File: config.mk
export PLATFORM = asap7
export DESIGN_NAME = pipe_stage_chain_flat
export DESIGN_NICKNAME = d
export VERILOG_FILES = /design/src/rtl/pipe_pkg.sv /design/src/rtl/pipe_stage_chain_if.sv /design/src/rtl/pipe_slot.sv /design/src/rtl/pipe_stage_chain.sv /design/src/flat_wrapper.sv
export SDC_FILE = /design/constraint.sdc
export NUM_CORES = 1
export LEC_CHECK = 0
export BUFFER_PORTS_ARGS = -buffer_cell BUFx2_ASAP7_75t_R
export CORE_UTILIZATION = 38
export CORNER = WC
export CTS_CLUSTER_DIAMETER = 25
export CTS_CLUSTER_SIZE = 40
export DETAILED_ROUTE_END_ITERATION = 8
export GPL_TIMING_DRIVEN = 0
export SLEW_MARGIN = 10
export SYNTH_ARGS = -nofsm -noshare
export SYNTH_HDL_FRONTEND = slang
export SYNTH_SLANG_ARGS = --single-unit
export TNS_END_PERCENT = 30
File: constraint.sdc
# times in ps, capacitances in fF
create_clock -name clk -period 810 [get_ports clk]
set_input_delay 162 -clock clk [delete_from_list [all_inputs] [get_ports clk]]
set_output_delay 162 -clock clk [all_outputs]
set_load 0.5 [all_outputs]
File: src/rtl/pipe_pkg.sv
// Shared definitions for the pipeline register chain: size limits, slot index
// helpers and a saturating counter increment.
package pipe_pkg;

  localparam int unsigned STAGES_MAX = 8;
  localparam int unsigned CNT_W_MAX  = 32;

  function automatic int unsigned last_slot(int unsigned stages);
    return stages - 1;
  endfunction

  function automatic int unsigned slot_lsb(int unsigned idx, int unsigned width);
    return idx * width;
  endfunction

  // Counter values are carried at CNT_W_MAX bits; the caller truncates to its width.
  function automatic logic [CNT_W_MAX-1:0] sat_inc(logic [CNT_W_MAX-1:0] val,
                                                   int unsigned width);
    logic [CNT_W_MAX-1:0] max_val;
    if (width >= CNT_W_MAX) begin
      max_val = '1;
    end else begin
      max_val = (CNT_W_MAX'(1) << width) - CNT_W_MAX'(1);
    end
    return (val == max_val) ? val : val + CNT_W_MAX'(1);
  endfunction

endpackage

File: src/rtl/pipe_stage_chain_if.sv
// Handshake, hazard-control and statistics bundle of the pipeline register chain.
// The slave modport is the chain itself; the master side drives it.
interface pipe_stage_chain_if #(
  parameter int unsigned STAGES = 4,
  parameter int unsigned DATA_W = 32,
  parameter int unsigned CNT_W  = 16
);
  logic                     in_valid;
  logic [DATA_W-1:0]        in_data;
  logic                     in_ready;
  logic [STAGES-1:0]        stall_req;
  logic [STAGES-1:0]        flush_req;
  logic                     out_valid;
  logic [DATA_W-1:0]        out_data;
  logic                     out_ready;
  logic [STAGES-1:0]        stage_valid;
  logic [STAGES*DATA_W-1:0] stage_data;
  logic                     cnt_clr;
  logic [CNT_W-1:0]         stall_cnt;
  logic [CNT_W-1:0]         flush_cnt;

  modport master (
    output in_valid, in_data, stall_req, flush_req, out_ready, cnt_clr,
    input  in_ready, out_valid, out_data, stage_valid, stage_data, stall_cnt, flush_cnt
  );

  modport slave (
    input  in_valid, in_data, stall_req, flush_req, out_ready, cnt_clr,
    output in_ready, out_valid, out_data, stage_valid, stage_data, stall_cnt, flush_cnt
  );

endinterface

File: src/rtl/pipe_slot.sv
// One pipeline slot: valid bit plus payload. Kill beats hold beats load; the
// payload only toggles when a valid item is loaded.
module pipe_slot #(
  parameter int unsigned DATA_W = 32
) (
  input  logic              clk,
  input  logic              rst_n,
  input  logic              kill_i,
  input  logic              hold_i,
  input  logic              load_i,
  input  logic [DATA_W-1:0] load_data_i,
  output logic              valid_o,
  output logic [DATA_W-1:0] data_o
);

  logic              valid_q, valid_d;
  logic [DATA_W-1:0] data_q, data_d;

  always_comb begin
    valid_d = valid_q;
    data_d  = data_q;
    if (kill_i) begin
      valid_d = 1'b0;
    end else if (!hold_i) begin
      valid_d = load_i;
      if (load_i) begin
        data_d = load_data_i;
      end
    end
  end

  always_ff @(posedge clk or negedge rst_n) begin
    if (!rst_n) begin
      valid_q <= 1'b0;
      data_q  <= '0;
    end else begin
      valid_q <= valid_d;
      data_q  <= data_d;
    end
  end

  assign valid_o = valid_q;
  assign data_o  = data_q;

endmodule

File: src/rtl/pipe_stage_chain.sv
// Parametrised pipeline register chain with stall-driven holds, bubble collapse,
// oldest-wins redirect flush, valid/ready at both ends and saturating statistics.
module pipe_stage_chain
  import pipe_pkg::*;
#(
  parameter int unsigned STAGES = 4,
  parameter int unsigned DATA_W = 32,
  parameter int unsigned CNT_W  = 16
) (
  input  logic               clk,
  input  logic               rst_n,
  pipe_stage_chain_if.slave  bus
);

  localparam int unsigned Oldest = last_slot(STAGES);

  logic [STAGES-1:0]             valid, es, ef, hold, kill, load;
  logic [STAGES-1:0][DATA_W-1:0] data, load_data;
  logic                          any_stall, any_flush, in_ready;
  logic [CNT_W-1:0]              stall_cnt_q, stall_cnt_d, flush_cnt_q, flush_cnt_d;

  assign es        = bus.stall_req & valid;
  assign ef        = bus.flush_req & valid;
  assign any_stall = |es;
  assign any_flush = |ef;

  // A slot holds when it sits in an unbroken run of valid slots ending in a block.
  always_comb begin
    hold         = '0;
    hold[Oldest] = valid[Oldest] & (es[Oldest] | ~bus.out_ready);
    for (int i = int'(Oldest) - 1; i >= 0; i--) begin
      hold[i] = valid[i] & (es[i] | hold[i+1]);
    end
  end

  // Every slot younger than the oldest effective flush is killed.
  always_comb begin
    kill = '0;
    for (int i = int'(Oldest) - 1; i >= 0; i--) begin
      kill[i] = kill[i+1] | ef[i+1];
    end
  end

  assign in_ready = ~hold[0] & ~any_flush;

  // Killed predecessors feed a bubble, which turns an unheld flushing slot empty.
  always_comb begin
    load         = '0;
    load_data    = '0;
    load[0]      = bus.in_valid & in_ready;
    load_data[0] = bus.in_data;
    for (int i = 1; i < int'(STAGES); i++) begin
      load[i]      = valid[i-1] & ~hold[i-1] & ~kill[i-1];
      load_data[i] = data[i-1];
    end
  end

  for (genvar g = 0; g < int'(STAGES); g++) begin : g_slot
    pipe_slot #(
      .DATA_W (DATA_W)
    ) u_slot (
      .clk         (clk),
      .rst_n       (rst_n),
      .kill_i      (kill[g]),
      .hold_i      (hold[g]),
      .load_i      (load[g]),
      .load_data_i (load_data[g]),
      .valid_o     (valid[g]),
      .data_o      (data[g])
    );
  end

  always_comb begin
    stall_cnt_d = stall_cnt_q;
    flush_cnt_d = flush_cnt_q;
    if (bus.cnt_clr) begin
      stall_cnt_d = '0;
      flush_cnt_d = '0;
    end else begin
      if (any_stall) begin
        stall_cnt_d = CNT_W'(sat_inc(CNT_W_MAX'(stall_cnt_q), CNT_W));
      end
      if (any_flush) begin
        flush_cnt_d = CNT_W'(sat_inc(CNT_W_MAX'(flush_cnt_q), CNT_W));
      end
    end
  end

  always_ff @(posedge clk or negedge rst_n) begin
    if (!rst_n) begin
      stall_cnt_q <= '0;
      flush_cnt_q <= '0;
    end else begin
      stall_cnt_q <= stall_cnt_d;
      flush_cnt_q <= flush_cnt_d;
    end
  end

  assign bus.in_ready    = in_ready;
  assign bus.out_valid   = valid[Oldest] & ~bus.stall_req[Oldest];
  assign bus.out_data    = data[Oldest];
  assign bus.stage_valid = valid;
  assign bus.stage_data  = data;
  assign bus.stall_cnt   = stall_cnt_q;
  assign bus.flush_cnt   = flush_cnt_q;

endmodule

File: src/flat_wrapper.sv
// flat-port wrapper written by rule: the top's interface ports become plain ports
module pipe_stage_chain_flat import pipe_pkg::*;
#(
  parameter int unsigned STAGES = 4,
  parameter int unsigned DATA_W = 32,
  parameter int unsigned CNT_W  = 16
)
  (clk, rst_n, bus_in_valid, bus_in_data, bus_stall_req, bus_flush_req, bus_out_ready, bus_cnt_clr, bus_in_ready, bus_out_valid, bus_out_data, bus_stage_valid, bus_stage_data, bus_stall_cnt, bus_flush_cnt);
  pipe_stage_chain_if #(.STAGES(STAGES), .DATA_W(DATA_W), .CNT_W(CNT_W)) bus_i ();
  input  logic clk;
  input  logic rst_n;
  input wire logic [$bits(bus_i.in_valid)-1:0] bus_in_valid;
  input wire logic [$bits(bus_i.in_data)-1:0] bus_in_data;
  input wire logic [$bits(bus_i.stall_req)-1:0] bus_stall_req;
  input wire logic [$bits(bus_i.flush_req)-1:0] bus_flush_req;
  input wire logic [$bits(bus_i.out_ready)-1:0] bus_out_ready;
  input wire logic [$bits(bus_i.cnt_clr)-1:0] bus_cnt_clr;
  output wire logic [$bits(bus_i.in_ready)-1:0] bus_in_ready;
  output wire logic [$bits(bus_i.out_valid)-1:0] bus_out_valid;
  output wire logic [$bits(bus_i.out_data)-1:0] bus_out_data;
  output wire logic [$bits(bus_i.stage_valid)-1:0] bus_stage_valid;
  output wire logic [$bits(bus_i.stage_data)-1:0] bus_stage_data;
  output wire logic [$bits(bus_i.stall_cnt)-1:0] bus_stall_cnt;
  output wire logic [$bits(bus_i.flush_cnt)-1:0] bus_flush_cnt;
  assign bus_i.in_valid = bus_in_valid;
  assign bus_i.in_data = bus_in_data;
  assign bus_i.stall_req = bus_stall_req;
  assign bus_i.flush_req = bus_flush_req;
  assign bus_i.out_ready = bus_out_ready;
  assign bus_i.cnt_clr = bus_cnt_clr;
  assign bus_in_ready = bus_i.in_ready;
  assign bus_out_valid = bus_i.out_valid;
  assign bus_out_data = bus_i.out_data;
  assign bus_stage_valid = bus_i.stage_valid;
  assign bus_stage_data = bus_i.stage_data;
  assign bus_stall_cnt = bus_i.stall_cnt;
  assign bus_flush_cnt = bus_i.flush_cnt;
  pipe_stage_chain #(.STAGES(STAGES), .DATA_W(DATA_W), .CNT_W(CNT_W)) u_core (.clk(clk), .rst_n(rst_n), .bus(bus_i));
endmodule
==> flow_summary.toml, run 1 <==
[final_layout]
syn2layout_area_growth_pct = 27.1
fin_util_pct = 48.9
postLayoutCellArea_um2 = 166
drive_gt1_share_pct = 41.4
final_cells = 1498
nNetsFinal = 1394
num_antenna_cells = 0

[logic_synthesis]
syn-cell-area_um2 = 130
ys_seq_elements = 164
synth_cells = 925
ys_seq_area_share_pct = 47.7
syn_area_per_cell_um2 = 0.141
yosysUniqueCellTypes = 44
ys_warn_count = 1

[sta]
slew_headroom_pct = 59.3
worst_pin_slew_ps = 130
fmax_mhz = 1280
drv_slew = 0
period_needed_ps = 779
rsz0062_at_grt = "no"
finalWorstSetupSlack_ps = 31.1
finalSetupViolCount = 0
fin_skew_ps = 10.6
hold_viol_final = 0
whs_ps = 41.0
finalCritPeriodShare_pct = 96.2
fin_tns_setup_ps = 0

[route]
viasPerCell = 6.35
top_layer = "M5"
ant_nets = 0
wl_mm = 2.98
via_count = 9510
drc = 0
wl_m3_mm = 1.45
wl_m4_um = 342
m2_length_mm = 1.09
drt-pass1-iter-count = 4
first_iter_violations = 168
routedWlPerCell_um = 1.99

[clocking]
htreeDepth = 4
clkTransAtPathRegs_ps = 26
cts_sinks = 164
cts-buffers-inserted = 17
cts_tree = "done"
clock_latency_ps = 128
cts-root-buf = "BUFx4"
cts_buffer_depth = 2
holdBufCountCts = 0

[worst_hold_path]
hold_class = "in2async"

[power]
p_per_area_mw_per_mm2 = 5870
p_leak_nw = 1620
ir_drop_uv = 1750
power_mw = 0.972

[place]
finalWeightedCongestion = 0.559
pre_cts_ws_ps = 85.3
post-place-cells = 1465
postPlaceCellArea_um2 = 160
portBuffers = 239
dp_hpwl_mm = 2.41

[global_route]
grt_pass1_wl_mm = 4.48
grt_use_total_pct = 8.53
grt_pass1_vias = 8595
grt_overflow = 0
grt_max_degree = 60

[die]
die_y_um = 20.5
start_util_pct = 38.4
io_pins = 243
die-area_um2 = 421
coreArea_um2 = 339
die_w_um = 20.5
row_count = 68

[worst_setup_path]
worstPathMaxFanout = 10
cp-end-kind = "output pin"
worstPathRequired_ps = 648
worstSetupPathType = "reg2out"
critPathLaunchType = "register"
critPathArrivalTime_ps = 617

[flow_run]
cap_violations = 0

[run_status]
outcome = "completed"
cell families after synthesis:
family | synth area share [%]
xor+xnor | 0.246
compound gates | 24.8
flops | 47.7
simple gates | 14.9
buf+inv | 12.4
other cells | 0.0336
layout by cell type, fill, tap and decap left out, types with 8 or more instances in the layout:
cell type	Yosys	layout
AND3x1	40	40
AND2x2	8	8
NOR2x1	10	10
OR3x1	15	15
AOI21x1	40	40
BUFx2	97	337
OA21x2	100	100
NAND2x1	75	75
DFFASRHQNx1	164	164
AND4x1	32	32
OA31x2	32	32
BUFx10	0	17
OA211x2	12	12
TIEHIx1	1	164
AO21x1	55	54
INVx1	172	172
worst paths after layout:
kind	startpoint	depth (start not counted)	endpoint	slack [ps]
hold reg to reg	u_core.bus.stall_cnt[15]$_DFFE_PN0P_	1	u_core.bus.stall_cnt[15]$_DFFE_PN0P_	89
setup reg to reg	u_core.bus.stall_cnt[0]$_DFFE_PN0P_	6	u_core.bus.stall_cnt[5]$_DFFE_PN0P_	291
hold / removal	rst_n	1	u_core.g_slot[3].u_slot.data_o[24]$_DFFE_PN0P_	41
setup / recovery	u_core.g_slot[2].u_slot.valid_o$_DFFE_PN0P_	7	bus_in_ready	31
max in group asynchronous	rst_n	3	u_core.bus.stall_cnt[12]$_DFFE_PN0P_	554
min in group clk	bus_cnt_clr	2	u_core.bus.flush_cnt[15]$_DFFE_PN0P_	74
worst max-delay path: stages, from the launching register on:
cell and delay (ps):
DFFASRHQNx1 119, OR2x2 51, AO21x1 55, AO21x2 69, AO21x1 67, BUFx2 61
AND2x2 39, BUFx2 28
per-layer routing:
| layer | global-route usage (%) | vias up |
|---|---|---|
| M7 | 0 | - |
| M6 | 0 | 0 |
| M5 | 2.09 | 0 |
| M4 | 3.58 | 121 |
| M3 | 17.3 | 538 |
| M2 | 18.8 | 5170 |
| M1 | - | 3681 |
cell type report:
cell class / count / area [um^2]
Fill cell: 1905 / 173
Sequential cell: 164 / 62.2
Multi-Input combinational cell: 477 / 52.0
Timing Repair Buffer: 242 / 18.5
Buffer: 108 / 8.41
Inverter: 175 / 7.71
Tie cell: 164 / 7.17
Clock buffer: 21 / 3.99
Tap cell: 136 / 3.97
Clock inverter: 11 / 1.74
synthesized netlist by cell type (all sizes together):
master / count / share of area, %
INV: 175 / 5.9
DFFASRHQN: 164 / 48
BUF: 108 / 6.5
OA21: 100 / 7.8
NAND2: 76 / 5.1
AO21: 57 / 3.8
AND3: 45 / 3.1
AOI21: 40 / 3.6
AND4: 33 / 2.6
OA31: 32 / 5.4
OR3: 15 / 1.0
OA211: 12 / 1.1
NOR2: 10 / 0.67
AND2: 8 / 0.54
OR4: 8 / 0.66
OAI21: 6 / 0.54
OR2: 6 / 0.40
AOI211: 4 / 0.54
AO31: 3 / 0.54
AND5: 2 / 0.18
AO221: 2 / 0.22
AO22: 2 / 0.20
AO32: 2 / 0.18
AOI22: 2 / 0.22
NAND3: 2 / 0.25
NOR3: 2 / 0.25
XNOR2: 2 / 0.25
AO222: 1 / 0.13
AOI221: 1 / 0.16
OA222: 1 / 0.13
OA22: 1 / 0.11
OAI22: 1 / 0.11
OR5: 1 / 0.089
TIEHI: 1 / 0.034
where the power goes:
| part | switching, mW | total, mW | internal [mW] |
|---|---|---|---|
| combinational | 0.212 | 0.465 | 0.253 |
| clock | 0.0766 | 0.163 | 0.0862 |
| sequential | 0.0537 | 0.344 | 0.290 |
what timing repair did:
| action | in CTS | in global routing |
|---|---|---|
| endpoints found under the setup margin | 1 | 1 |
| setup buffers | 1 | 0 |
| gates resized for setup | 0 | 1 |
flip-flops by register name, summed over array words and instances (netlist names):
name and flops:
u_core.bus.stall_cnt 16, u_core.bus.flush_cnt 16, u_core.g_slot.u_slot.valid_o 4, u_core.g_slot.u_slot.data_o 128
Power figures use the tool's default switching activity.
==> inputs of run 2 (changes only) <==
- CORE_ASPECT_RATIO: unset -> 0.75
- CTS_BUF_LIST: unset -> BUFx4_ASAP7_75t_R BUFx8_ASAP7_75t_R BUFx16f_ASAP7_75t_R
==> run 2 against run 1 <==
Against the previous run:
- critical path depth unchanged
- sequential cell count did not move
- routed wire length rose by 9.0%
- die area rose by 0.18%
- global-route usage rose by 0.80 points
- first-iteration DRC count is 10% higher
- critical path type unchanged
- largest cell class unchanged
- highest routed layer unchanged
==> flow_summary.toml, run 2 (synthesis gave the netlist of run 1 again) <==
[worst_setup_path]
cpLargestDelayFamily = "compound AO/OA/AOI/OAI gates"
critPathMaxStageDelay_ps = 115
path_buf_inv = 2
slowest_stage = "DFFASRHQNx1"
worstPathMaxFanout = 10
critPathLaunchType = "register"
worstPathRequired_ps = 648
cp-end-kind = "output pin"
worstSetupPathType = "reg2out"
cp_cell_sequence = "OR2x2, AO21x1, AO21x2, AO21x1, BUFx2, AND2x2, BUFx2"
critPathArrivalTime_ps = 608

[die]
die-area_um2 = 422
io_pins = 243
row_count = 59
die_w_um = 23.4
start_util_pct = 38.4
die_y_um = 18.0
coreArea_um2 = 340

[final_layout]
drive_gt1_share_pct = 41.5
fin_util_pct = 49.1
num_antenna_cells = 0
layout_common_cells = "BUFx2 (337), INVx1 (172), DFFASRHQNx1 (164), TIEHIx1 (164), OA21x2 (100)"
final_cells = 1482
largest_reg_flops = 128
layout_commonest_cell = "BUFx2"
nNetsFinal = 1396
syn2layout_area_growth_pct = 27.9
nFillCells = 1886

[sta]
fin_skew_ps = 9.17
hold_viol_final = 0
worst_pin_slew_ps = 104
fin_tns_setup_ps = 0
finalCritPeriodShare_pct = 95.0
period_needed_ps = 770
rsz0062_at_grt = "no"
finalSetupViolCount = 0
slew_headroom_pct = 67.6
drv_slew = 0
fmax_mhz = 1300

[clocking]
htreeDepth = 4
cts-buffers-inserted = 17
cts_sinks = 164
holdBufCountCts = 0
clkTransAtPathRegs_ps = 20
cts-root-buf = "BUFx8"
cts_buffer_depth = 2
cts_tree = "done"
clock_latency_ps = 115

[route]
viasPerCell = 6.64
ant_nets = 0
wl_mm = 3.25
m2_length_mm = 1.34
via_count = 9837
wl_m3_mm = 1.51
routedWlPerCell_um = 2.19
drc = 0
first_iter_violations = 185
drt-pass1-iter-count = 4
wl_m4_um = 244

[worst_hold_path]
hold_class = "in2async"

[power]
p_per_area_mw_per_mm2 = 6150
power_mw = 1.03
ir_drop_uv = 2520
p_leak_nw = 1660

[place]
dp_hpwl_mm = 2.52
finalWeightedCongestion = 0.561
post-place-cells = 1448
portBuffers = 239

[global_route]
grt_pass1_vias = 9218
grt_pass1_wl_mm = 4.96
grt_overflow = 0
grt_use_total_pct = 9.33
grt_max_degree = 61

[run_status]
outcome = "completed"

[flow_run]
cap_violations = 0
-- run 2: cell types whose count changed in the layout (fill, tap and decap cells not counted), sizes merged --
| cell | change |
|---|---|
| CKINVDC | -2 |
| BUF | +1 |
| INV | +3 |
-- run 2: metrics by stage --
stage | worst slack, ps | cell area (um^2) | hold slack (ps)
final | 40.3 | 167 | 47.5
after CTS | 10.8 | 167 | 46.3
after detailed placement | 72.8 | 160 | 90.4
after global placement | 71.8 | 158 | 90.3
after floorplan | 217 | 137 | 85.9
after global routing | 14.5 | 167 | 41.4
-- run 2: final timing paths --
| kind | startpoint | endpoint | slack [ps] | cells past startpoint |
|---|---|---|---|---|
| setup / recovery | u_core.g_slot[2].u_slot.valid_o$_DFFE_PN0P_ | bus_in_ready | 40 | 7 |
| hold / removal | rst_n | u_core.bus.flush_cnt[15]$_DFFE_PN0P_ | 47 | 1 |
| setup reg to reg | u_core.bus.stall_cnt[0]$_DFFE_PN0P_ | u_core.bus.stall_cnt[7]$_DFFE_PN0P_ | 287 | 6 |
| hold reg to reg | u_core.bus.stall_cnt[15]$_DFFE_PN0P_ | u_core.bus.stall_cnt[15]$_DFFE_PN0P_ | 90 | 1 |
| max in group asynchronous | rst_n | u_core.g_slot[2].u_slot.data_o[14]$_DFFE_PN0P_ | 532 | 4 |
| min in group clk | u_core.bus.stall_cnt[15]$_DFFE_PN0P_ | u_core.bus.stall_cnt[15]$_DFFE_PN0P_ | 90 | 1 |
-- run 2: cell type report --
class / instances / area [um^2] / area share, %
Inverter: 175 / 7.71 / 4.63
Clock buffer: 20 / 5.69 / 3.41
Clock inverter: 12 / 1.40 / 0.839
Sequential cell: 164 / 62.2 / 37.3
Multi-Input combinational cell: 477 / 52.0 / 31.2
Tie cell: 164 / 7.17 / 4.30
Tap cell: 118 / 3.44 / 2.06
Timing Repair Buffer: 244 / 18.7 / 11.2
Buffer: 108 / 8.41 / 5.05
-- run 2: what timing repair did --
item,CTS,global route
setup buffers,0,2
resized for setup,0,1
endpoints found under the setup margin,0,1
hold endpoints to repair,0,0
-- run 2: power by group --
| part | total (mW) | internal [mW] | switching, mW | leakage [nW] |
|---|---|---|---|---|
| combinational | 0.470 | 0.253 | 0.215 | 1120 |
| sequential | 0.347 | 0.290 | 0.0561 | 397 |
| clock | 0.210 | 0.124 | 0.0857 | 143 |
-- run 2: per-layer routing --
metal  vias to the layer above  track usage [%]  part of all wire (%)
M7                           -                0                     0
M6                           0                0                     0
M5                           0             3.18                   5.0
M4                         166             2.80                   7.5
M3                         554             18.1                    46
M2                        5432             21.8                    41
M1                        3685                -                     -
-- run 2: worst reg2reg max path: cells and delay by family, from the launching register on --
kind	cells	stage delay, ps
flops	1	123
buf+inv	1	49
simple gates	4	252
compound gates	1	64
==> inputs of run 3 (changes only) <==
- ABC_CLOCK_PERIOD_IN_PS: unset -> 810
- REMOVE_ABC_BUFFERS: unset -> 1
==> run 3 against run 2 <==
Against the previous run:
- via count fell by 0.28%
- worst setup slack gained 11 ps
- worst hold slack gained 4.5 ps
- clock power barely moved
- critical path depth is 1 higher
- sequential cell count did not move
- clock-buffer cell count did not move
- design area is 1.2% lower
- total power is 1.3% lower
- global-route usage fell by 0.23 points
==> flow_summary.toml, run 3 (synthesis gave the netlist of run 1 again) <==
[run_status]
outcome = "completed"

[worst_setup_path]
r2r_slack_ps = 183
worstReg2RegStart = "u_core.g_slot[3].u_slot.valid_o$_DFFE_PN0N_"
worstSetupPathType = "reg2out"
worstPathRequired_ps = 648
critPathArrivalTime_ps = 597
cp-end-kind = "output pin"
worstPathMaxFanout = 21
rr_worst_depth = 9
critPathLaunchType = "register"
worstReg2RegEnd = "u_core.g_slot[0].u_slot.data_o[28]$_DFFE_PN0P_"

[die]
io_pins = 243
die-area_um2 = 422
coreArea_um2 = 340
die_y_um = 18.0
die_w_um = 23.4
row_count = 59
start_util_pct = 38.4

[clocking]
cts_buffer_depth = 2
holdBufCountCts = 0
cts_resized = 0
cts-buffers-inserted = 17
cts-root-buf = "BUFx8"
cts_sinks = 164
clock_latency_ps = 115
cts_tree = "done"
htreeDepth = 4
clkTransAtPathRegs_ps = 21

[power]
p_per_area_mw_per_mm2 = 6150
ir_drop_uv = 2620
p_leak_nw = 1670

[global_route]
grt_pass1_vias = 8941
grt_max_degree = 61
grt_pass1_wl_mm = 4.87
grt_overflow = 0
grt_use_total_pct = 9.10

[route]
wl_mm = 3.19
first_iter_violations = 178
drc = 0
via_count = 9809
drt-pass1-iter-count = 3
viasPerCell = 6.91
ant_nets = 0
routedWlPerCell_um = 2.24

[sta]
rsz0062_at_grt = "no"
hold_viol_final = 0
fin_skew_ps = 9.31
finalSetupViolCount = 0
drv_slew = 0
fmax_mhz = 1320
finalCritPeriodShare_pct = 93.7
period_needed_ps = 759
worst_pin_slew_ps = 263
slew_headroom_pct = 17.8

[worst_hold_path]
hold_class = "in2async"

[final_layout]
largest_reg_flops = 128
syn2layout_area_growth_pct = 26.4
fin_util_pct = 48.5
num_antenna_cells = 0
final_cells = 1420
nNetsFinal = 1334
layout_common_cells = "BUFx2 (245), INVx1 (170), DFFASRHQNx1 (164), TIEHIx1 (164), OA21x2 (100)"
drive_gt1_share_pct = 38.9
layout_commonest_cell = "BUFx2"

[place]
finalWeightedCongestion = 0.542
dp_hpwl_mm = 2.36
portBuffers = 242
post-place-cells = 1384

[flow_run]
cap_violations = 0
run 3: cell types whose count changed in the layout (fill, tap and decap cells not counted), sizes merged:
cell,delta
INV,-2
CKINVDC,+2
BUF,-62
run 3: per-stage QoR:
stage	setup slack, ps	cell area (um^2)	hold WS (ps)	setup TNS [ps]	power [mW]
floorplan	43.8	129	84.5	0	0.621
global placement	-200	150	90.6	-8764	0.785
detailed placement	52.0	157	91.4	0	0.806
CTS	13.8	165	56.2	0	1.02
global route	33.7	165	51.8	0	1.06
finish	51.3	165	52.0	0	1.01
run 3: area by class of cell:
| type | instances | area [um^2] |
|---|---|---|
| well taps | 118 | 3.44 |
| flip-flops and latches | 164 | 62.2 |
| multi-input cells | 477 | 52.0 |
| clock inverters | 12 | 1.76 |
| inverters | 175 | 7.74 |
| repair buffers | 290 | 24.5 |
| tie cells | 164 | 7.17 |
| fillers | 1759 | 175 |
| clock buffers | 20 | 5.83 |
run 3: how the worst max path moves through the flow:
stage,start,to,slack (ps),depth (start not counted)
global placement,bus_stall_req[3],bus_in_ready,-200,7
finish,u_core.g_slot[2].u_slot.valid_o$_DFFE_PN0P_,bus_in_ready,51,8
global route,u_core.g_slot[2].u_slot.valid_o$_DFFE_PN0P_,bus_in_ready,34,8
detailed placement,bus_stall_req[3],bus_in_ready,52,9
CTS,u_core.g_slot[2].u_slot.valid_o$_DFFE_PN0P_,bus_in_ready,14,8
floorplan,bus_stall_req[3],bus_in_ready,44,5
run 3: power by group:
part	internal, mW	switching [mW]	total (mW)
Combinational	0.243	0.210	0.454
Sequential	0.290	0.0549	0.346
Clock	0.127	0.0865	0.213
run 3: layer usage:
layer  GRT usage [%]  up-vias  wire [um]
M7                 0        -          0
M1                 -     3561          -
M6                 0        0          0
M4              3.01      156        260
M2              21.7     5530       1310
M5              2.69        2        143
M3              17.4      560       1480
run 3: worst max-delay path, cell delays in order, from the launching register on:
cell,delay (ps)
DFFASRHQNx1,117
OR2x2,50
AO21x1,55
AO21x2,53
BUFx6f,35
AO21x2,51
BUFx12,50
AND2x2,35
BUFx2,30
run 3: what timing repair did:
action	in CTS	in global routing
endpoints found under the setup margin	1	1
setup buffers	2	2
cloned	0	0
